The PDK used here is IHP SG13G2 with a modified .lib file: the timing, capacitance and power values were changed, while the .lef, .gds and wire RC files are unchanged. All results below are for the modified .lib, and differ from what the original PDK gives.

===== config.mk =====
export PLATFORM = ihp-sg13g2
export DESIGN_NAME = param_logic_unit
export DESIGN_NICKNAME = d
export VERILOG_FILES = /design/src/rtl/param_logic_unit_pkg.sv /design/src/rtl/param_logic_unit_logic_op_eval.sv /design/src/rtl/param_logic_unit.sv
export SDC_FILE = /design/constraint.sdc
export NUM_CORES = 1
export LEC_CHECK = 0
export ABC_AREA = 1
export BUFFER_PORTS_ARGS = -buffer_cell sg13g2_buf_2
export CORE_AREA = 24 24 87 90
export CTS_CLUSTER_SIZE = 8
export DETAILED_ROUTE_END_ITERATION = 6
export DIE_AREA = 0 0 111 114
export GPL_TIMING_DRIVEN = 1
export LIB_FILES = /design/modified/sg13g2_stdcell_typ_1p20V_25C.lib
export PLACE_DENSITY_LB_ADDON = 0.2
export SYNTH_ARGS = -nofsm -noshare
export SYNTH_HDL_FRONTEND = slang
export SYNTH_SLANG_ARGS = --single-unit

===== constraint.sdc =====
create_clock -name clk -period 2.15 [get_ports clk]
set_input_delay 0 -clock clk [delete_from_list [all_inputs] [get_ports clk]]
set_output_delay 0 -clock clk [all_outputs]
set_load 0.1 [all_outputs]

===== src/rtl/param_logic_unit_pkg.sv =====
// -----------------------------------------------------------------------------
// param_logic_unit_pkg
// Shared definitions for the parametrised logic unit:
//   - gate-select encodings (OP_AND .. OP_BUF)
//   - sweep FSM state encoding (ST_IDLE, ST_SWEEP, ST_DONE)
//   - logic_eval(): pure bitwise gate function evaluated at MAX_WIDTH bits;
//     callers zero-extend narrower operands and truncate the result.
// -----------------------------------------------------------------------------
package param_logic_unit_pkg;

   localparam int MAX_WIDTH = 8;

   localparam logic [2:0] OP_AND  = 3'b000;
   localparam logic [2:0] OP_OR   = 3'b001;
   localparam logic [2:0] OP_XOR  = 3'b010;
   localparam logic [2:0] OP_NAND = 3'b011;
   localparam logic [2:0] OP_NOR  = 3'b100;
   localparam logic [2:0] OP_XNOR = 3'b101;
   localparam logic [2:0] OP_NOT  = 3'b110;
   localparam logic [2:0] OP_BUF  = 3'b111;

   typedef enum logic [1:0] {
      ST_IDLE  = 2'd0,
      ST_SWEEP = 2'd1,
      ST_DONE  = 2'd2
   } state_t;

   // Bitwise gate; NOT and BUF look only at operand a.
   function automatic logic [MAX_WIDTH-1:0] logic_eval(
      input logic [2:0]           op,
      input logic [MAX_WIDTH-1:0] a,
      input logic [MAX_WIDTH-1:0] b
   );
      logic [MAX_WIDTH-1:0] r;
      case (op)
         OP_AND:  r = a & b;
         OP_OR:   r = a | b;
         OP_XOR:  r = a ^ b;
         OP_NAND: r = ~(a & b);
         OP_NOR:  r = ~(a | b);
         OP_XNOR: r = ~(a ^ b);
         OP_NOT:  r = ~a;
         default: r = a;          // OP_BUF
      endcase
      return r;
   endfunction

endpackage


===== src/rtl/param_logic_unit_logic_op_eval.sv =====
// -----------------------------------------------------------------------------
// logic_op_eval
// Combinational WIDTH-bit gate evaluator wrapping logic_eval().
// Ports:
//   op  in  3      gate select (see param_logic_unit_pkg)
//   a   in  WIDTH  operand A
//   b   in  WIDTH  operand B
//   y   out WIDTH  f(op, a, b)
// -----------------------------------------------------------------------------
module logic_op_eval
   import param_logic_unit_pkg::*;
#(
   parameter int WIDTH = 2
) (
   input  logic [2:0]       op,
   input  logic [WIDTH-1:0] a,
   input  logic [WIDTH-1:0] b,
   output logic [WIDTH-1:0] y
);

   assign y = WIDTH'(logic_eval(op, MAX_WIDTH'(a), MAX_WIDTH'(b)));

endmodule


===== src/rtl/param_logic_unit.sv =====
// -----------------------------------------------------------------------------
// param_logic_unit
// Registered WIDTH-bit logic unit with valid/ready handshake and a built-in
// truth-table sweep FSM.
// Ports:
//   clk, rst            clock, asynchronous active-high reset
//   op, a, b, in_valid  operand/op input, accepted when in_valid && in_ready
//   in_ready            IDLE, no sweep request, and output slot free
//   sweep_start         level request for a truth-table sweep (sampled in IDLE)
//   out_valid/out_ready one-entry output register handshake
//   out_a, out_b, y     operands and result held in the output register
//   busy                FSM in SWEEP or DONE
//   done                one-cycle pulse after the last sweep result is taken
//   sig (optional)      16-bit rotate-xor signature of sweep results, present
//                       only when PARAM_LOGIC_UNIT_SIGNATURE_EN is defined
// -----------------------------------------------------------------------------
module param_logic_unit
   import param_logic_unit_pkg::*;
#(
   parameter int WIDTH = 2
) (
   input  logic             clk,
   input  logic             rst,
   input  logic [2:0]       op,
   input  logic [WIDTH-1:0] a,
   input  logic [WIDTH-1:0] b,
   input  logic             in_valid,
   output logic             in_ready,
   input  logic             sweep_start,
   output logic             out_valid,
   input  logic             out_ready,
   output logic [WIDTH-1:0] out_a,
   output logic [WIDTH-1:0] out_b,
   output logic [WIDTH-1:0] y,
   output logic             busy,
   output logic             done
`ifdef PARAM_LOGIC_UNIT_SIGNATURE_EN
   ,
   output logic [15:0]      sig
`endif
);

   localparam int CW = 2 * WIDTH;
   localparam logic [CW-1:0] CNT_ONE = CW'(1);

   state_t           state_q, state_d;
   logic [CW-1:0]    cnt_q, cnt_d;
   logic [2:0]       sweep_op_q, sweep_op_d;
   logic             out_valid_q, out_valid_d;
   logic [WIDTH-1:0] y_q, y_d;
   logic [WIDTH-1:0] out_a_q, out_a_d;
   logic [WIDTH-1:0] out_b_q, out_b_d;
   logic             done_q, done_d;
`ifdef PARAM_LOGIC_UNIT_SIGNATURE_EN
   logic [15:0]      sig_q, sig_d;
`endif

   logic             slot_free;
   logic             sweeping;
   logic             norm_load;
   logic             sweep_load;
   logic [2:0]       eval_op;
   logic [WIDTH-1:0] eval_a;
   logic [WIDTH-1:0] eval_b;
   logic [WIDTH-1:0] eval_y;

   assign slot_free  = !out_valid_q || out_ready;
   assign sweeping   = (state_q == ST_SWEEP);
   assign in_ready   = (state_q == ST_IDLE) && !sweep_start && slot_free;
   assign norm_load  = in_valid && in_ready;
   assign sweep_load = sweeping && slot_free;

   // One evaluator serves both paths; in SWEEP the counter halves and the
   // latched op replace the external inputs.
   assign eval_op = sweeping ? sweep_op_q : op;
   assign eval_a  = sweeping ? cnt_q[CW-1:WIDTH] : a;
   assign eval_b  = sweeping ? cnt_q[WIDTH-1:0]  : b;

   logic_op_eval #(.WIDTH(WIDTH)) u_eval (
      .op (eval_op),
      .a  (eval_a),
      .b  (eval_b),
      .y  (eval_y)
   );

   always_comb begin
      state_d     = state_q;
      cnt_d       = cnt_q;
      sweep_op_d  = sweep_op_q;
      out_valid_d = out_valid_q;
      y_d         = y_q;
      out_a_d     = out_a_q;
      out_b_d     = out_b_q;
      done_d      = 1'b0;
`ifdef PARAM_LOGIC_UNIT_SIGNATURE_EN
      sig_d       = sig_q;
`endif

      // Output register: load, or drain when consumed; data holds on drain.
      if (norm_load || sweep_load) begin
         out_valid_d = 1'b1;
         out_a_d     = eval_a;
         out_b_d     = eval_b;
         y_d         = eval_y;
      end else if (out_valid_q && out_ready) begin
         out_valid_d = 1'b0;
      end

      case (state_q)
         ST_IDLE: begin
            if (sweep_start) begin
               state_d    = ST_SWEEP;
               sweep_op_d = op;
               cnt_d      = '0;
`ifdef PARAM_LOGIC_UNIT_SIGNATURE_EN
               sig_d      = '0;
`endif
            end
         end
         ST_SWEEP: begin
            if (slot_free) begin
               cnt_d = cnt_q + CNT_ONE;
`ifdef PARAM_LOGIC_UNIT_SIGNATURE_EN
               sig_d = {sig_q[14:0], sig_q[15]} ^ 16'(eval_y);
`endif
               if (cnt_q == '1) begin
                  state_d = ST_DONE;
               end
            end
         end
         ST_DONE: begin
            // Last result taken (or already gone): pulse done as we leave,
            // so busy drops in the same cycle done is high.
            if (slot_free) begin
               done_d  = 1'b1;
               state_d = ST_IDLE;
            end
         end
         default: begin
            state_d = ST_IDLE;
         end
      endcase
   end

   always_ff @(posedge clk or posedge rst) begin
      if (rst) begin
         state_q     <= ST_IDLE;
         cnt_q       <= '0;
         sweep_op_q  <= OP_AND;
         out_valid_q <= 1'b0;
         y_q         <= '0;
         out_a_q     <= '0;
         out_b_q     <= '0;
         done_q      <= 1'b0;
`ifdef PARAM_LOGIC_UNIT_SIGNATURE_EN
         sig_q       <= '0;
`endif
      end else begin
         state_q     <= state_d;
         cnt_q       <= cnt_d;
         sweep_op_q  <= sweep_op_d;
         out_valid_q <= out_valid_d;
         y_q         <= y_d;
         out_a_q     <= out_a_d;
         out_b_q     <= out_b_d;
         done_q      <= done_d;
`ifdef PARAM_LOGIC_UNIT_SIGNATURE_EN
         sig_q       <= sig_d;
`endif
      end
   end

   assign out_valid = out_valid_q;
   assign y         = y_q;
   assign out_a     = out_a_q;
   assign out_b     = out_b_q;
   assign done      = done_q;
   assign busy      = (state_q != ST_IDLE);
`ifdef PARAM_LOGIC_UNIT_SIGNATURE_EN
   assign sig       = sig_q;
`endif

endmodule


===== ihp-sg13g2_excerpts/config.mk =====
# Some lines of ihp-sg13g2/config.mk
# A value set with ?= is a default, which the design's own settings replace.
export DONT_USE_CELLS += \
sg13g2_lgcp_1 \
sg13g2_sighold \
sg13g2_slgcp_1 \
sg13g2_dfrbp_2
export MIN_ROUTING_LAYER    ?= Metal2
export MAX_ROUTING_LAYER    ?= Metal5

===== ihp-sg13g2_excerpts/tech.lef =====
# Some lines of ihp-sg13g2/lef/sg13g2_tech.lef
LAYER Metal1
  TYPE ROUTING ;
  DIRECTION HORIZONTAL ;
  PITCH 0.42 ;
  WIDTH 0.16 ;
END Metal1
LAYER Metal2
  TYPE ROUTING ;
  DIRECTION VERTICAL ;
  PITCH 0.48 ;
  WIDTH 0.20 ;
END Metal2
LAYER Metal3
  TYPE ROUTING ;
  DIRECTION HORIZONTAL ;
  PITCH 0.42 ;
  WIDTH 0.20 ;
END Metal3
LAYER Metal4
  TYPE ROUTING ;
  DIRECTION VERTICAL ;
  PITCH 0.48 ;
  WIDTH 0.20 ;
END Metal4
LAYER Metal5
  TYPE ROUTING ;
  DIRECTION HORIZONTAL ;
  PITCH 0.42 ;
  WIDTH 0.20 ;
END Metal5
# Some lines of ihp-sg13g2/lef/sg13g2_stdcell.lef
SITE CoreSite
  CLASS CORE ;
  SIZE 0.48 BY 3.78 ;
END CoreSite

===== ihp-sg13g2_excerpts/setRC.tcl =====
# Some lines of ihp-sg13g2/setRC.tcl
# Resistance in kohm and capacitance in pF, per um of wire. Final timing uses extracted values instead.
set_layer_rc -layer Metal2 -resistance 2.53519E-03 -capacitance 1.69121E-04
set_layer_rc -layer Metal3 -resistance 1.54329E-03 -capacitance 1.82832E-04
set_layer_rc -layer Metal4 -resistance 6.31424E-04 -capacitance 1.66454E-04
set_layer_rc -layer Metal5 -resistance 6.84051E-04 -capacitance 8.57431E-05
set_wire_rc -signal -resistance 2.07259E-03 -capacitance 1.73072E-04
set_wire_rc -clock -resistance 2.48603E-03 -capacitance 1.44812E-04

===== ihp-sg13g2_excerpts/modified/cells.lib =====
/* modified .lib: these are not the original PDK's values */
/* An excerpt, not the whole library; the values are the modified ones that the flow read. Cells:
   for some kinds of gate, the type with the most instances after synthesis of the first run. It
   also covers part of the worst setup path after synthesis of the first run. Delay tables are given
   for some arcs of that path, cut to the rows and columns near its slews and loads. Where several
   tables fit an arc's edges, the slowest sets its delay; tables that set no delay on this path are
   left out. Further tables are examples, with their first few index points only. Everything else is
   left out. */
/* /design/modified/sg13g2_stdcell_typ_1p20V_25C.lib (modified) */
library (sg13g2_stdcell_typ_1p20V_25C) {
  delay_model : table_lookup;
  capacitive_load_unit (1,pf);
  leakage_power_unit : "1pW";
  time_unit : "1ns";
  voltage_unit : "1V";
  nom_voltage : 1.2;
  power_lut_template (POWER_7x7ds1) {
    variable_1 : input_transition_time;
    variable_2 : total_output_net_capacitance;
  }
  lu_table_template (TIMING_DELAY_7x7ds1) {
    variable_1 : input_net_transition;
    variable_2 : total_output_net_capacitance;
  }
  power_lut_template (passive_POWER_7x1ds1) {
    variable_1 : input_transition_time;
  }
  cell (sg13g2_a21oi_1) {
    area : 9.072;
    cell_leakage_power : 115.622;
    pin (Y) {
      direction : "output";
      function : "!((A1*A2)+B1)";
      max_capacitance : 0.3;
      internal_power () {
        related_pin : "B1";
        rise_power (POWER_7x7ds1) {
          index_1 ("0.0186, 0.0966, 0.174");
          index_2 ("0.001, 0.0234");
          values ( \
            "0.00207249, 0.002486", \
            "0.00201756, 0.00225601", \
            "0.00215988, 0.00218527" \
          );
        }
      }
    }
    pin (A1) {
      direction : "input";
      capacitance : 0.00204947;
    }
    pin (A2) {
      direction : "input";
      capacitance : 0.00207365;
    }
    pin (B1) {
      direction : "input";
      capacitance : 0.00195724;
    }
  }
  cell (sg13g2_a22oi_1) {
    area : 10.8486;
    pin (Y) {
      direction : "output";
      function : "!((A1*A2)+(B1*B2))";
      max_capacitance : 0.3;
      timing () {
        related_pin : "B2";
        timing_sense : negative_unate;
        timing_type : combinational;
        when : "(A1 * !A2)";
        cell_fall (TIMING_DELAY_7x7ds1) {
          index_1 ("0.0186, 0.0966");
          index_2 ("0.001, 0.0234, 0.039");
          values ( \
            "0.0456756, 0.169631, 0.254149", \
            "0.0790024, 0.224953, 0.310385" \
          );
        }
      }
    }
    pin (A1) {
      direction : "input";
      capacitance : 0.00211045;
    }
    pin (A2) {
      direction : "input";
      capacitance : 0.00210507;
    }
    pin (B1) {
      direction : "input";
      capacitance : 0.00206575;
    }
    pin (B2) {
      direction : "input";
      capacitance : 0.00205047;
    }
  }
  cell (sg13g2_dfrbpq_1) {
    area : 48.9888;
    cell_leakage_power : 530.937;
    pin (Q) {
      direction : "output";
      function : "IQ";
      max_capacitance : 0.3;
      timing () {
        related_pin : "CLK";
        timing_sense : non_unate;
        timing_type : rising_edge;
        cell_fall (TIMING_DELAY_7x7ds1) {
          index_1 ("0.0186, 0.0966");
          index_2 ("0.001, 0.0234");
          values ( \
            "0.263827, 0.357592", \
            "0.328139, 0.422119" \
          );
        }
      }
    }
    pin (CLK) {
      direction : "input";
      capacitance : 0.00191108;
      internal_power () {
        rise_power (passive_POWER_7x1ds1) {
          index_1 ("0.0186, 0.0966, 0.174");
          values ( \
            "0.00927931, 0.00895482, 0.008977" \
          );
        }
      }
    }
    pin (D) {
      direction : "input";
      capacitance : 0.000979538;
    }
    pin (RESET_B) {
      direction : "input";
      capacitance : 0.0035098;
    }
    ff (IQ,IQN) {
      clear : "RESET_B'";
      clocked_on : "CLK";
      next_state : "D";
    }
  }
  cell (sg13g2_inv_1) {
    area : 5.4432;
    cell_leakage_power : 48.5125;
    pin (Y) {
      direction : "output";
      function : "!(A)";
      max_capacitance : 0.3;
      timing () {
        related_pin : "A";
        timing_sense : negative_unate;
        timing_type : combinational;
        cell_fall (TIMING_DELAY_7x7ds1) {
          index_1 ("0.0966, 0.174, 0.3294, 0.6408");
          index_2 ("0.001, 0.0234, 0.039, 0.0648, 0.108, 0.18");
          values ( \
            "0.0424621, 0.1261, 0.166366, 0.228616, 0.330636, 0.500473", \
            "0.0539353, 0.162528, 0.209904, 0.278048, 0.383032, 0.553207", \
            "0.0684459, 0.217039, 0.278155, 0.360857, 0.479063, 0.6565", \
            "0.0883459, 0.297558, 0.380368, 0.489711, 0.637164, 0.84335" \
          );
        }
      }
    }
    pin (A) {
      direction : "input";
      capacitance : 0.00209324;
    }
  }
  cell (sg13g2_mux2_1) {
    area : 18.144;
    cell_leakage_power : 150.267;
    pin (X) {
      direction : "output";
      function : "(!S*A0)+(S*A1)";
      max_capacitance : 0.3;
      timing () {
        related_pin : "A0";
        timing_sense : positive_unate;
        timing_type : combinational;
        cell_rise (TIMING_DELAY_7x7ds1) {
          index_1 ("0.0186, 0.0966");
          index_2 ("0.001, 0.0234, 0.039");
          values ( \
            "0.135307, 0.256255, 0.332279", \
            "0.196129, 0.317647, 0.393837" \
          );
        }
      }
    }
    pin (A0) {
      direction : "input";
      capacitance : 0.00278055;
    }
    pin (A1) {
      direction : "input";
      capacitance : 0.00288461;
    }
    pin (S) {
      direction : "input";
      capacitance : 0.00505031;
    }
  }
  cell (sg13g2_nand2_1) {
    area : 7.2576;
    cell_leakage_power : 45.4975;
    pin (Y) {
      direction : "output";
      function : "!(A*B)";
      max_capacitance : 0.3;
    }
    pin (A) {
      direction : "input";
      capacitance : 0.00204901;
    }
    pin (B) {
      direction : "input";
      capacitance : 0.00211447;
    }
  }
  cell (sg13g2_nand2_2) {
    area : 10.8864;
    pin (Y) {
      direction : "output";
      function : "!(A*B)";
      max_capacitance : 0.6;
      timing () {
        related_pin : "A";
        timing_sense : negative_unate;
        timing_type : combinational;
        cell_rise (TIMING_DELAY_7x7ds1) {
          index_1 ("0.3294, 0.6408");
          index_2 ("0.001, 0.0468, 0.078");
          values ( \
            "0.0967822, 0.355326, 0.459644", \
            "0.11557, 0.480056, 0.620841" \
          );
        }
      }
    }
    pin (A) {
      direction : "input";
      capacitance : 0.00397005;
    }
    pin (B) {
      direction : "input";
      capacitance : 0.00405632;
    }
  }
  cell (sg13g2_nor2_1) {
    area : 7.2576;
    cell_leakage_power : 78.7773;
    pin (Y) {
      direction : "output";
      function : "!(A+B)";
      max_capacitance : 0.3;
      internal_power () {
        related_pin : "B";
        rise_power (POWER_7x7ds1) {
          index_1 ("0.0186, 0.0966, 0.174");
          index_2 ("0.001, 0.0234");
          values ( \
            "0.0023832, 0.00282896", \
            "0.0022942, 0.00255872", \
            "0.00245861, 0.00253512" \
          );
        }
      }
    }
    pin (A) {
      direction : "input";
      capacitance : 0.00243254;
    }
    pin (B) {
      direction : "input";
      capacitance : 0.00233525;
    }
  }
  cell (sg13g2_nor3_1) {
    area : 9.072;
    pin (Y) {
      direction : "output";
      function : "!(A+B+C)";
      max_capacitance : 0.3;
      timing () {
        related_pin : "B";
        timing_sense : negative_unate;
        timing_type : combinational;
        cell_rise (TIMING_DELAY_7x7ds1) {
          index_1 ("0.3294, 0.6408");
          index_2 ("0.0648, 0.108, 0.18");
          values ( \
            "1.01058, 1.52489, 2.3814", \
            "1.15863, 1.67829, 2.5356" \
          );
        }
      }
    }
    pin (A) {
      direction : "input";
      capacitance : 0.00240878;
    }
    pin (B) {
      direction : "input";
      capacitance : 0.00241781;
    }
    pin (C) {
      direction : "input";
      capacitance : 0.00231901;
    }
  }
  cell (sg13g2_o21ai_1) {
    area : 9.072;
    cell_leakage_power : 108.91;
    pin (Y) {
      direction : "output";
      function : "!((A1+A2)*B1)";
      max_capacitance : 0.3;
      timing () {
        related_pin : "A1";
        timing_sense : negative_unate;
        timing_type : combinational;
        cell_rise (TIMING_DELAY_7x7ds1) {
          index_1 ("0.0186, 0.0966, 0.174");
          index_2 ("0.001, 0.0234, 0.039");
          values ( \
            "0.0855571, 0.286243, 0.42366", \
            "0.122046, 0.327721, 0.4655", \
            "0.145772, 0.363219, 0.501503" \
          );
        }
      }
    }
    pin (A1) {
      direction : "input";
      capacitance : 0.00300068;
    }
    pin (A2) {
      direction : "input";
      capacitance : 0.00297313;
    }
    pin (B1) {
      direction : "input";
      capacitance : 0.00285657;
    }
  }
}

(results with the modified .lib)
== Yosys cells after proc, flatten, opt, wreduce, memory -nomap -nowiden ==
Cells that the tools add are included.

* RAM bits: 0
* Input bits: 12
* Bits in registers: 17
* Memories: 0
* Output and inout bits: 10
* Bits in latches: 0
* Memory bits (read-only): 0
* Logic and storage cells: 62

* Equality and inequality tests: 13
* Bitwise operators: 7
* Shift operators: 0
* $lt $le $gt $ge: 0
* Reductions and logical operators: 17
* Multipliers: 0
* Divide/modulo/power cells: 0
* $add $sub $neg: 1
* Multiplexer cells: 16

{| class="wikitable"
|+ Operators by type and width
! operator !! count
|-
| $pmux 2 s7 || 1
|-
| $mux 2 || 6
|-
| $eq 3x3->1 const B || 3
|-
| $mux 4 || 2
|-
| $not 2->2 || 4
|-
| $pmux 4 s2 || 1
|-
| $eq 3x2->1 const B || 2
|-
| $ne 2x2->1 const B || 3
|-
| $pmux 2 s3 || 1
|-
| $reduce_bool 2->1 || 3
|-
| $logic_and 1x1->1 || 5
|-
| $add 4x1->4 const B || 1
|-
| $eq 4x4->1 const B || 1
|-
| $mux 1 || 4
|-
| $reduce_and 4->1 || 1
|-
| $eq 3x1->1 const B || 1
|-
| $logic_not 3->1 || 1
|-
| $mux 3 || 1
|-
| $reduce_and 3->1 || 1
|-
| $and 2x2->2 || 1
|-
| $eq 2x1->1 const B || 1
|-
| $eq 2x2->1 const B || 1
|-
| $logic_not 1->1 || 2
|-
| $logic_not 2->1 || 1
|-
| 5 further kinds || 6
|}

== Depth between registers and ports, before layout ==
Gate-level depths: netlist of the first run.

* Word-level depth: 6
* Depth in mapped cells: 12
* Depth with buffers taken out: 12

== Cells and area by module ==
Synthesis of the first run repeated with hierarchy kept, for this count alone.

* Cell total of the unflattened synthesis: 147
* Area, all modules: 1936.0 sq um

{| class="wikitable"
|+ By module, submodules not included
! module !! cells each !! instances !! area an instance (sq um)
|-
| param_logic_unit || 112 || 1 || 1609.4
|-
| logic_op_eval || 35 || 1 || 326.6
|}

== Worst setup path before layout of the first run ==
OpenSTA, ideal clock, no wires.

* Kind: reg-to-reg
* Start point: register state_q[1]
* End point: register y_q[0], in the netlist y[0]
* Setup time: 226 ps
* Buffers on the path: 0
* Stages on the path, launching flop included: 9
* Slack: -1149 ps
* Data arrival time: 3073 ps
* Period minus slack after synthesis: 3299 ps
* Cell sequence: dfrbpq_1 nor2_1 inv_1 nor3_1 nand2_1 nand2_2 inv_1 nor2_1 a22oi_1

* Longest elaborated chain between the ends: 5
* Elaborated cells between the ends (all ways): 25

{| class="wikitable"
|+ Ends and longest elaborated chain
! what !! RTL line !! text
|-
| start: declaration || param_logic_unit.sv:46 || <nowiki>state_t state_q, state_d;</nowiki>
|-
| start signal: assignment || param_logic_unit.sv:159 || <nowiki>state_q <= state_d;</nowiki>
|-
| $logic_not 2->1 || param_logic_unit.sv:69 || <nowiki>assign in_ready = (state_q == ST_IDLE) && !sweep_start && slot_free;</nowiki>
|-
| $logic_and 1x1->1 (2 in series) || param_logic_unit.sv:69 ||
|-
| named net in_ready || param_logic_unit.sv:28 || <nowiki>output logic in_ready,</nowiki>
|-
| $logic_and 1x1->1 || param_logic_unit.sv:70 || <nowiki>assign norm_load = in_valid && in_ready;</nowiki>
|-
| $logic_or 1x1->1 || param_logic_unit.sv:100 || <nowiki>if (norm_load || sweep_load) begin</nowiki>
|-
| end signal: assignment || param_logic_unit.sv:163 || <nowiki>y_q <= y_d;</nowiki>
|-
| end: declaration || param_logic_unit.sv:50 || <nowiki>logic [WIDTH-1:0] y_q, y_d;</nowiki>
|}

The timed path passes the listed nets, and every way through them passes these cells.
A chain may end at the register's enable or synchronous reset.

== Final worst setup path of the first run ==
* Start point: register state_q[0]
* End point: register y_q[0], in the netlist y[0]

* Longest elaborated chain between the ends: 5
* Elaborated cells between the ends (all ways): 25

{| class="wikitable"
|+ Ends and longest elaborated chain
! what !! RTL line !! text
|-
| $eq 2x1->1 / $logic_not 2->1 (equally long branches) || param_logic_unit.sv:68, param_logic_unit.sv:69 ||
|-
| $mux 2 (tied with other cells) || param_logic_unit.sv:76 || <nowiki>assign eval_a = sweeping ? cnt_q[CW-1:WIDTH] : a;</nowiki>
|-
| $xor 2x2->2 (tied with other cells) || param_logic_unit_pkg.sv:38, param_logic_unit_pkg.sv:41 ||
|-
| $not 2->2 (tied with other cells) || param_logic_unit_pkg.sv:41 || <nowiki>OP_XNOR: r = ~(a ^ b);</nowiki>
|-
| $pmux 2 s7 / $logic_or 1x1->1 (equally long branches) || param_logic_unit_pkg.sv:35, param_logic_unit.sv:100 ||
|}

Parallel ways exist; a longest one is shown, timed or not.

== Use of the excerpt's cells after synthesis of the first run ==
{| class="wikitable"
|+ Instances and area
! cell type !! count !! area (sq um)
|-
| inv_1 || 26 || 141.5
|-
| nor2_1 || 23 || 166.9
|-
| nand2_1 || 18 || 130.6
|-
| dfrbpq_1 || 17 || 832.8
|-
| a21oi_1 || 17 || 154.2
|-
| o21ai_1 || 10 || 90.7
|-
| nor3_1 || 4 || 36.3
|-
| nand2_2 || 3 || 32.7
|-
| a22oi_1 || 3 || 32.5
|-
| mux2_1 || 1 || 18.1
|-
| other types (7) || 19 || 203.2
|-
| total || 141 || 1839.7
|}

== Slew, load and delay along the worst setup path after synthesis of the first run ==
OpenSTA, ideal clock, no wires.

* Kind: reg-to-reg
* Launch clock arrival: 0.0000 ns

{| class="wikitable"
|+ Arcs
! cell type !! timing arc !! transitions !! input slew (ns) !! fanout !! load (pF) !! cell delay (ns) !! arrival at the output (ns)
|-
| dfrbpq_1 || CLK to Q || rise to fall || 0.0000 || 5 || 0.0196 || 0.3264 || 0.3264
|-
| nor2_1 || A to Y || fall to rise || 0.1161 || 2 || 0.0062 || 0.1382 || 0.4646
|-
| inv_1 || A to Y || rise to fall || 0.1146 || 3 || 0.1047 || 0.3350 || 0.7996
|-
| nor3_1 || B to Y || fall to rise || 0.3440 || 2 || 0.1021 || 1.4615 || 2.2612
|-
| nand2_1 || A to Y || rise to fall || 1.7362 || 1 || 0.0039 || 0.3428 || 2.6040
|-
| nand2_2 || A to Y || fall to rise || 0.3483 || 10 || 0.0228 || 0.2238 || 2.8278
|-
| inv_1 || A to Y || rise to fall || 0.1881 || 4 || 0.0086 || 0.0931 || 2.9210
|-
| nor2_1 || A to Y || fall to rise || 0.0671 || 1 || 0.0021 || 0.0860 || 3.0070
|-
| a22oi_1 || B2 to Y || rise to fall || 0.0670 || 1 || 0.0010 || 0.0662 || 3.0733
|}

* Data arrival time: 3.0733 ns
* Data required time: 1.9238 ns
* Slack: -1.1495 ns

(results with the modified .lib)
==> results of run 1 <==
==> path summary, 6_finish.rpt <==
| kind | slack, ns | depth (start not counted) | endpoint | from |
|---|---|---|---|---|
| setup / recovery | 0.29 | 10 | y[0]$_DFFE_PP0P_ | state_q[0]$_DFFE_PP0P_ |
| hold / removal | 0.02 | 3 | sweep_op_q[1]$_DFFE_PP0P_ | op[1] |
| setup reg to reg | 0.29 | 10 | y[0]$_DFFE_PP0P_ | state_q[0]$_DFFE_PP0P_ |
| hold reg to reg | 0.48 | 2 | y[0]$_DFFE_PP0P_ | y[0]$_DFFE_PP0P_ |
| max in group asynchronous | 1.47 | 4 | out_b[0]$_DFFE_PP0P_ | rst |
| min in group asynchronous | 0.17 | 2 | sweep_op_q[1]$_DFFE_PP0P_ | rst |
==> stage by stage <==
stage	hold WS, ns	TNS [ns]	total power, W	cells	utilization (%)
2_1_floorplan	0.162	-0.983	0.00130	141	-
3_3_place_gp	0.253	0	0.00148	166	55.0
3_5_place_dp	0.257	0	0.00150	166	55.0
4_1_cts	0.0107	0	0.00163	174	56.7
5_1_grt	0.00563	0	0.00174	174	56.7
6_report	0.0183	0	0.00162	174	56.7
==> layout make-up <==
class | instances | area, sq um
Clock buffer | 8 | 67.1
Fill cell | 245 | 1650
Inverter | 28 | 171
Multi-Input combinational cell | 96 | 865
Sequential cell | 17 | 835
Timing Repair Buffer | 25 | 220
==> worst max-delay path: cells and delay by family (launching register included) <==
family / cells / cell delay [ns]
simple gates: 5 / 0.65
buf+inv: 2 / 0.14
compound gates: 3 / 0.43
flops: 1 / 0.42
==> Yosys cell counts (all sizes together) <==
| cell | instances | share of area (%) |
|---|---|---|
| nor2 | 32 | 14 |
| nor3 | 4 | 2.0 |
| mux2 | 1 | 0.99 |
| nor2b | 4 | 2.2 |
| nand3 | 2 | 0.99 |
| a22oi | 3 | 1.8 |
| dfrbpq | 17 | 45 |
| inv | 28 | 8.9 |
| nor4 | 1 | 0.59 |
| nand2 | 21 | 8.9 |
| a21oi | 18 | 9.2 |
| o21ai | 10 | 4.9 |
==> registers in the layout (all words and copies together) (netlist names) <==
name / flops
cnt_q: 4
out_a: 2
state_q: 2
y: 2
done: 1
out_valid: 1
out_b: 2
sweep_op_q: 3
==> kinds of logic after synthesis <==
family | synth area share, %
multiplexers | 0.986
buffers and inverters | 8.88
AND/OR/NAND/NOR | 29.0
AO/OA/AOI/OAI | 15.9
flip-flops | 45.3
==> layout by cell type, fill, tap and decap left out, drive strengths merged <==
cell    instances
mux2            1
nor4            1
dfrbpq         17
a21oi          18
inv            28
buf            33
nand3           2
nor2b           4
o21ai          10
nor3            4
nand2          21
nor2           32
a22oi           3
==> routing by layer <==
metal / part of all wire (%) / up-vias
Metal1: - / 523
Metal2: 49 / 415
Metal3: 48 / 19
Metal4: 3.1 / 0
Metal5: 0 / -
==> where the power goes <==
group	internal, W	switching, W	total [W]
logic	0.000273	0.000637	0.000910
clock network	0.0000679	0.0000606	0.000129
registers	0.000533	0.0000467	0.000580
==> key figures, run 1 <==
Critical path
  – CP Capture Type: register
  – Worst Path Arrival: 1.85 ns
  – Startpoint types: register
  – Crit path required time: 2.15 ns
  – Critical-path cell with the highest stage delay: dfrbpq_1
  – CP Cell Sequence: inv_4 > nor2_2 > nand2_1 > o21ai_1 > nor2_1 > inv_1 > nand3_1 > a22oi_1 > nor2_2 > a22oi_1
  – Critical Path Fanout Max: 7
  – Worst setup path category: register to register
  – Delay of the slowest cell on the worst path: 0.42 ns

Synth
  – Synth Instances: 141
  – Distinct cells, synth: 17
  – Synth Area per Inst: 13.0 sq um
  – Mapped cell area: 0.00184 sq mm
  – Synthesis Warnings: 1
  – Post-synthesis sequential area ratio: 45.3%
  – Syn_nets: 153
  – Register bit total from synthesis: 17

Placed design
  – GPL Wtd Cong: 0.516
  – Setup slack at placement: 0.341 ns
  – Dpl cell area: 0.00209 sq mm
  – PortBufs: 21
  – DPL Wire Length: 2.91 mm

CTS
  – Num CTS Buffers: 5
  – TritonCTS clock tree: built
  – Num Clock Sinks: 17
  – Clock Tree Root: buf_2
  – Clock tree buffer depth: 2
  – # hold bufs at CTS: 0
  – CTS clk-pin slew, worst paths: 0.06 ns
  – Worst skew pair latency: 0.21 ns
  – Post CTS Setup Buffer Count: 0
  – CTS H-tree lvls: 2
  – Resize count post-CTS: 0

Die
  – Top-level I/O count: 22
  – CORE AREA: 0.00380 sq mm
  – Die width: 111 um
  – Die ar.: 0.0127 sq mm
  – Tapcells: 0
  – Starting Density: 48.4%
  – Rows: 16
  – Die H: 114 um

STA
  – Hold Vio Cnt, Final: 0
  – Fin crit share: 86.4%
  – Pins over their fanout limit: 0
  – Slew HR: 85.6%
  – Final setup vio count: 0
  – Min cycle time layout: 1.86 ns
  – Clock skew: 0.00674 ns
  – Slew Viols, Final: 0
  – Max frequency: 539 MHz
  – PnR worst setup slack: 0.293 ns
  – Slew @ Worst Pin: 0.361 ns
  – RSZ-0062 raised after global routing: no

Worst hold path
  – Min-delay worst type: input port to register

Pwr
  – Worst vdd ir: 3520 uV
  – Leakage: 68.3 nW
  – PwrDens: 750 mW/mm^2

Layout
  – Fraction of final layout cells sized beyond drive strength 1: 28.7%
  – Layout net count: 185
  – Final Cell Area: 0.00216 sq mm
  – # diodes: 0
  – Area Overhead vs Synth: 17.3%

Route
  – DR WL/cell: 20.1 um
  – Vias: 957
  – Routed WL: 3.49 mm
  – Metal3 wire len: 1.66 mm
  – Metal2 Routed Length: 1.72 mm
  – Final ANT Viol Nets: 0
  – Avg Vias per Cell: 5.50
  – Metal4 WL: 109 um
  – DRC viols: 0
  – First-pass DRT Iterations: 4
  – Initial DRC count: 65

Status
  – Status: finished, final reports clean

Global routing
  – First-pass GRT wire length: 5.48 mm
  – GR peak layer: Metal2
  – Largest net degree at the start of global routing: 9
  – Vias in the first global route: 944
  – GRT Util Overall: 4.02%
  – GR Layer Usage Metal3: 6.93%
  – GRT overflow: 0
  – GRT Metal2 Usage: 9.45%
  – Initial antenna violation count: 0
  – Grt Metal4 use: 0%

Job
  – Max Cap Violations: 0
No activity file was read; power rests on OpenSTA's default activity.
==> run 2, diff against run 1 <==
--- a/config.mk
+++ b/config.mk
@@ -14,6 +14,7 @@
 export GPL_TIMING_DRIVEN = 1
 export LIB_FILES = /design/modified/sg13g2_stdcell_typ_1p20V_25C.lib
 export PLACE_DENSITY_LB_ADDON = 0.2
+export SETUP_SLACK_MARGIN = 0.4
 export SYNTH_ARGS = -nofsm -noshare
 export SYNTH_HDL_FRONTEND = slang
 export SYNTH_SLANG_ARGS = --single-unit
(results with the modified .lib)
==> key figures, run 2 (synthesis results as in run 1) <==
Status
  – Status: finished, final reports clean

Layout
  – Area Overhead vs Synth: 21.8%
  – Most frequent cells in the layout: buf_2, inv_1, nor2_1
  – Most common cell after layout, fill and taps aside: buf_2
  – Largest register FFs: 4
  – Layout net count: 191
  – Biggest register: cnt_q
  – Filler instances: 240
  – # diodes: 0
  – Largest registers: cnt_q (4), sweep_op_q (3)
  – Fraction of final layout cells sized beyond drive strength 1: 31.1%

STA
  – PnR worst setup slack: 0.407 ns
  – Slew @ Worst Pin: 0.252 ns
  – Clock skew: 0.00757 ns
  – Max frequency: 574 MHz
  – RSZ-0062 raised after global routing: yes
  – Slew HR: 89.9%
  – TNS Setup: 0 ns
  – Hold Vio Cnt, Final: 0
  – Final setup vio count: 0
  – Slew Viols, Final: 0
  – Min cycle time layout: 1.74 ns
  – Pins over their fanout limit: 0
  – Fin crit share: 81.1%

CTS
  – Num Clock Sinks: 17
  – Worst skew pair latency: 0.22 ns
  – Clock tree buffer depth: 2
  – Clock Tree Root: buf_2
  – # hold bufs at CTS: 0
  – CTS clk-pin slew, worst paths: 0.06 ns
  – Num CTS Buffers: 5
  – CTS H-tree lvls: 2
  – TritonCTS clock tree: built

Route
  – First-pass DRT Iterations: 4
  – DRC viols: 0
  – Avg Vias per Cell: 5.50
  – Routed WL: 3.72 mm
  – DR WL/cell: 20.7 um
  – Final ANT Viol Nets: 0
  – Initial DRC count: 77
  – Vias: 990

Pwr
  – Psw: 0.000772 W
  – PwrDens: 755 mW/mm^2
  – Leakage: 67.5 nW
  – Sequential Power Share: 34.5%
  – Worst vdd ir: 3330 uV
  – Switching share of power: 45.6%
  – Pint: 0.000920 W
  – Clk pwr share: 7.6%
  – Combinational share of power: 57.8%

Die
  – Die width: 111 um
  – Tapcells: 0
  – Die ar.: 0.0127 sq mm
  – Die H: 114 um
  – Starting Density: 48.4%
  – CORE AREA: 0.00380 sq mm
  – Top-level I/O count: 22
  – Rows: 16

Placed design
  – PortBufs: 21
  – DPL Wire Length: 2.91 mm
  – Setup slack at placement: 0.341 ns
  – GPL Wtd Cong: 0.516

Critical path
  – CP most frequent cell: nor2_2
  – R2r setup slk: 0.41 ns
  – Delay of the slowest cell on the worst path: 0.38 ns
  – CP Capture Type: register
  – Buf/Inv on CP: 1
  – Critical Path Fanout Max: 6
  – Critical-path cell with the highest stage delay: dfrbpq_2
  – Worst Path Arrival: 1.74 ns
  – Top delay family on crit path: simple AND/OR/NAND/NOR gates
  – Startpoint types: register
  – Crit path required time: 2.15 ns
  – Worst setup path category: register to register
  – CP Cell Sequence: inv_4 > nor2_2 > nor2b_2 > nor2_2 > nor2_2 > nor2_2 > nor2_1 > a21oi_1 > nor2b_1 > nor2_1 > nor2b_1 > o21ai_1

Global routing
  – Largest net degree at the start of global routing: 9
  – Vias in the first global route: 962
  – First-pass GRT wire length: 5.65 mm
  – Initial antenna violation count: 0
  – GRT Util Overall: 4.14%
  – GRT overflow: 0

Job
  – Max Cap Violations: 0

Worst hold path
  – Min-delay worst type: input port to register
run 2: cell types whose count changed in the layout (fill, tap and decap cells not counted), sizes merged:
cell | previous run | this run
buf | 33 | 39
run 2: metal layers:
layer   wire length, um  track usage, %
Metal2             1850            9.80
Metal3             1700            7.10
Metal4              164               0
Metal5                0               0
run 2: worst paths after layout:
kind / start / end / cells past startpoint
min in group asynchronous: rst / sweep_op_q[1]$_DFFE_PP0P_ / 2
worst min register to register: y[0]$_DFFE_PP0P_ / y[0]$_DFFE_PP0P_ / 2
worst max register to register: state_q[0]$_DFFE_PP0P_ / y[1]$_DFFE_PP0P_ / 12
worst max-delay path: state_q[0]$_DFFE_PP0P_ / y[1]$_DFFE_PP0P_ / 12
worst min-delay path: op[1] / sweep_op_q[1]$_DFFE_PP0P_ / 3
max in group asynchronous: rst / out_b[0]$_DFFE_PP0P_ / 4
run 2: final cells by class:
class                           instances  area (sq um)  area share, %
Multi-Input combinational cell         96           885           39.5
Sequential cell                        17           838           37.4
Timing Repair Buffer                   31           279           12.5
Inverter                               28           171           7.61
Clock buffer                            8          67.1           3.00
run 2: worst reg2reg max path, stage by stage (launching register included):
cell      delay [ns]
dfrbpq_2        0.38
inv_4           0.05
nor2_2          0.18
nor2b_2         0.08
nor2_2          0.15
nor2_2          0.10
nor2_2          0.09
nor2_1          0.06
a21oi_1         0.11
nor2b_1         0.07
nor2_1          0.08
nor2b_1         0.06
o21ai_1         0.11
run 2: power groups by stage:
stage	clock network, W	logic [W]	registers [W]
final	0.000129	0.000978	0.000584
after global routing	0.000146	0.00108	0.000594
after CTS	0.000133	0.000927	0.000584
after detailed placement	0	0.000912	0.000587
after global placement	0	0.000898	0.000583
after floorplan	0	0.000485	0.000810
run 2: timing repair:
| action | CTS | global route |
|---|---|---|
| endpoints found under the setup margin | 2 | 3 |
| setup buffers | 2 | 4 |
| gates resized for setup | 2 | 5 |
| pin swaps | 1 | 3 |
| cloned | 0 | 0 |
run 2: through the flow:
stage	utilization (%)	instances	hold WS [ns]	instance area [sq um]	total power, W
after floorplan	-	141	0.162	1870	0.00130
after global routing	58.9	180	0.00563	2240	0.00182
after CTS	57.2	176	0.0107	2180	0.00164
after detailed placement	55.0	166	0.257	2090	0.00150
final	58.9	180	0.0127	2240	0.00169
after global placement	55.0	166	0.253	2090	0.00148
==> run 3, diff against run 2 <==
--- a/config.mk
+++ b/config.mk
@@ -5,7 +5,7 @@
 export SDC_FILE = /design/constraint.sdc
 export NUM_CORES = 1
 export LEC_CHECK = 0
-export ABC_AREA = 1
+export ABC_AREA = 0
 export BUFFER_PORTS_ARGS = -buffer_cell sg13g2_buf_2
 export CORE_AREA = 24 24 87 90
 export CTS_CLUSTER_SIZE = 8
==> constraint.sdc (replaced) <==
create_clock -name clk -period 1.4 [get_ports clk]
set_input_delay 0 -clock clk [delete_from_list [all_inputs] [get_ports clk]]
set_output_delay 0 -clock clk [all_outputs]
set_load 0.1 [all_outputs]
(results with the modified .lib)
==> key figures, run 3 <==
Synth
  – Most used flip-flop cell after synthesis: dfrbpq_1
  – Top post-synthesis cells by count: dfrbpq_1, o21ai_1, mux2_1, nor2_1
  – Post-synthesis sequential area ratio: 43.3%
  – Synth top area cells: dfrbpq_1, mux2_1, o21ai_1
  – Synthesis Warnings: 1
  – Register bit total from synthesis: 17
  – Yosys top cell by area: dfrbpq_1
  – Most numerous cell in the Yosys netlist: dfrbpq_1
  – Synth Instances: 121
  – Syn_nets: 133
  – Yosys top cell area share: 43.3%
  – Synth Area per Inst: 15.9 sq um
  – Mapped cell area: 0.00192 sq mm
  – Distinct cells, synth: 22

Critical path
  – CP Cell Sequence: nand2b_1 > buf_2 > mux2_2 > or2_1 > a221oi_1 > mux2_1 > o21ai_1
  – Reg-to-reg critical path startpoint: state_q[1]$_DFFE_PP0P_
  – Delay of the slowest cell on the worst path: 0.34 ns
  – Top delay family on crit path: multiplexers
  – Worst setup path category: register to register
  – Buf/Inv on CP: 1
  – Reg-to-reg endpoint: y[0]$_DFFE_PP0P_
  – Startpoint types: register
  – Cell depth of the worst flop-to-flop path: 7
  – Crit path required time: 1.43 ns
  – Critical Path Start: state_q[1]$_DFFE_PP0P_
  – Critical Path Fanout Max: 5
  – CP Capture Type: register
  – Worst Path Arrival: 1.99 ns
  – R2r setup slk: -0.56 ns
  – Critical-path cell with the highest stage delay: dfrbpq_2

Die
  – Die ar.: 0.0127 sq mm
  – Rows: 16
  – Die width: 111 um
  – Top-level I/O count: 22
  – Starting Density: 50.5%
  – Tapcells: 0
  – Die H: 114 um
  – CORE AREA: 0.00380 sq mm

Global routing
  – First-pass GRT wire length: 6.47 mm
  – Largest net degree at the start of global routing: 9
  – Vias in the first global route: 1056
  – Initial antenna violation count: 0
  – GRT overflow: 0
  – GRT Util Overall: 4.67%

Pwr
  – Leakage: 63.7 nW
  – PwrDens: 1000 mW/mm^2
  – Total Power: 0.00276 W
  – Worst vdd ir: 8620 uV

Layout
  – Largest registers: cnt_q (4), sweep_op_q (3)
  – Most common cell after layout, fill and taps aside: buf_2
  – Filler instances: 187
  – Final std cells w/o fill: 194
  – Biggest register: cnt_q
  – Area Overhead vs Synth: 42.8%
  – Fraction of final layout cells sized beyond drive strength 1: 32.0%
  – Layout net count: 205
  – Most frequent cells in the layout: buf_2, buf_1, o21ai_1
  – Largest register FFs: 4
  – # diodes: 0

STA
  – Fin crit share: 140%
  – Min cycle time layout: 1.96 ns
  – Final setup vio count: 15
  – Slew Viols, Final: 0
  – Hold Vio Cnt, Final: 0
  – Slew HR: 90.1%
  – Clock skew: 0.0153 ns
  – Slew @ Worst Pin: 0.248 ns
  – PnR worst setup slack: -0.557 ns
  – Max frequency: 511 MHz
  – RSZ-0062 raised after global routing: yes
  – Pins over their fanout limit: 0

CTS
  – Clock Tree Root: buf_2
  – CTS clk-pin slew, worst paths: 0.07 ns
  – CTS H-tree lvls: 2
  – Clock tree buffer depth: 2
  – Num Clock Sinks: 17
  – Worst skew pair latency: 0.22 ns
  – Num CTS Buffers: 5
  – TritonCTS clock tree: built

Worst hold path
  – Min-delay worst type: input port to async pin

Route
  – Avg Vias per Cell: 5.91
  – Final ANT Viol Nets: 0
  – Vias: 1146
  – First-pass DRT Iterations: 4
  – Routed WL: 4.48 mm
  – Initial DRC count: 92
  – DR WL/cell: 23.1 um
  – DRC viols: 0

Status
  – Status: complete, but fails checks
  – Failing checks: negative setup slack

Placed design
  – GPL Wtd Cong: 0.522
  – DPL Wire Length: 3.12 mm
  – PortBufs: 21
  – Cell count after placement: 166

Job
  – Max Cap Violations: 0
==> run 3: changes by cell type in the layout (fill, tap and decap cells not counted), sizes merged, moves of 13 or more <==
cell	change
a21oi	-13
buf	+41
inv	-22
mux2	+13
nand2	-15
nor2	-24
==> run 3: worst max-delay path by stage <==
stage	to	slack, ns	cells after the start
after floorplan	out_b[0]$_DFFE_PP0P_	-0.46	5
after global placement	y[0]$_DFFE_PP0P_	-0.34	7
final	y[0]$_DFFE_PP0P_	-0.56	7
after CTS	y[0]$_DFFE_PP0P_	-0.45	7
after global routing	y[0]$_DFFE_PP0P_	-0.69	7
after detailed placement	y[0]$_DFFE_PP0P_	-0.45	7
==> run 3: through the flow <==
stage / worst slack [ns] / TNS, ns / instance area [sq um] / hold slack [ns] / utilization, %
final: -0.557 / -3.69 / 2740 / 0.0848 / 72.1
after global routing: -0.691 / -4.97 / 2740 / 0.0712 / 72.1
after CTS: -0.451 / -2.45 / 2570 / 0.0875 / 67.7
after detailed placement: -0.446 / -1.72 / 2300 / 0.313 / 60.5
after global placement: -0.344 / -1.30 / 2300 / 0.316 / 60.5
after floorplan: -0.458 / -4.42 / 1950 / 0.175 / -
==> run 3: layer usage <==
layer | up-vias | global-route usage, % | wire [um]
Metal4 | 7 | 0 | 280
Metal3 | 53 | 6.99 | 1810
Metal1 | 574 | - | -
Metal5 | - | 0 | 22
Metal2 | 512 | 12.4 | 2360
==> run 3: area by class of cell <==
type                    count  area (sq um)  share of cell area (%)
inverters                   6          34.5                    1.26
multi-input cells          91          1030                    37.6
flip-flops and latches     17           842                    30.7
clock buffers               8          67.1                    2.45
repair buffers             72           769                    28.0
==> run 3: power by group <==
group          internal, W  switching, W
clock network     0.000105     0.0000994
logic             0.000871      0.000823
registers         0.000783     0.0000744
total              0.00176      0.000997
==> run 3: logic make-up (layout without fill, tap and decap cells) <==
logic type / after synthesis / in the layout / synth area share (%)
AO/OA/AOI/OAI: 27 / 27 / 14.1
buffers and inverters: 13 / 86 / 4.82
multiplexers: 14 / 14 / 13.4
AND/OR/NAND/NOR: 50 / 50 / 24.4
flip-flops: 17 / 17 / 43.3
==> run 3: timing repair <==
item	4_1_cts	5_1_grt
endpoints found under the setup margin	18	19
pin swaps	11	7
setup buffers	8	12
gates resized for setup	22	15
hold buffers	0	0
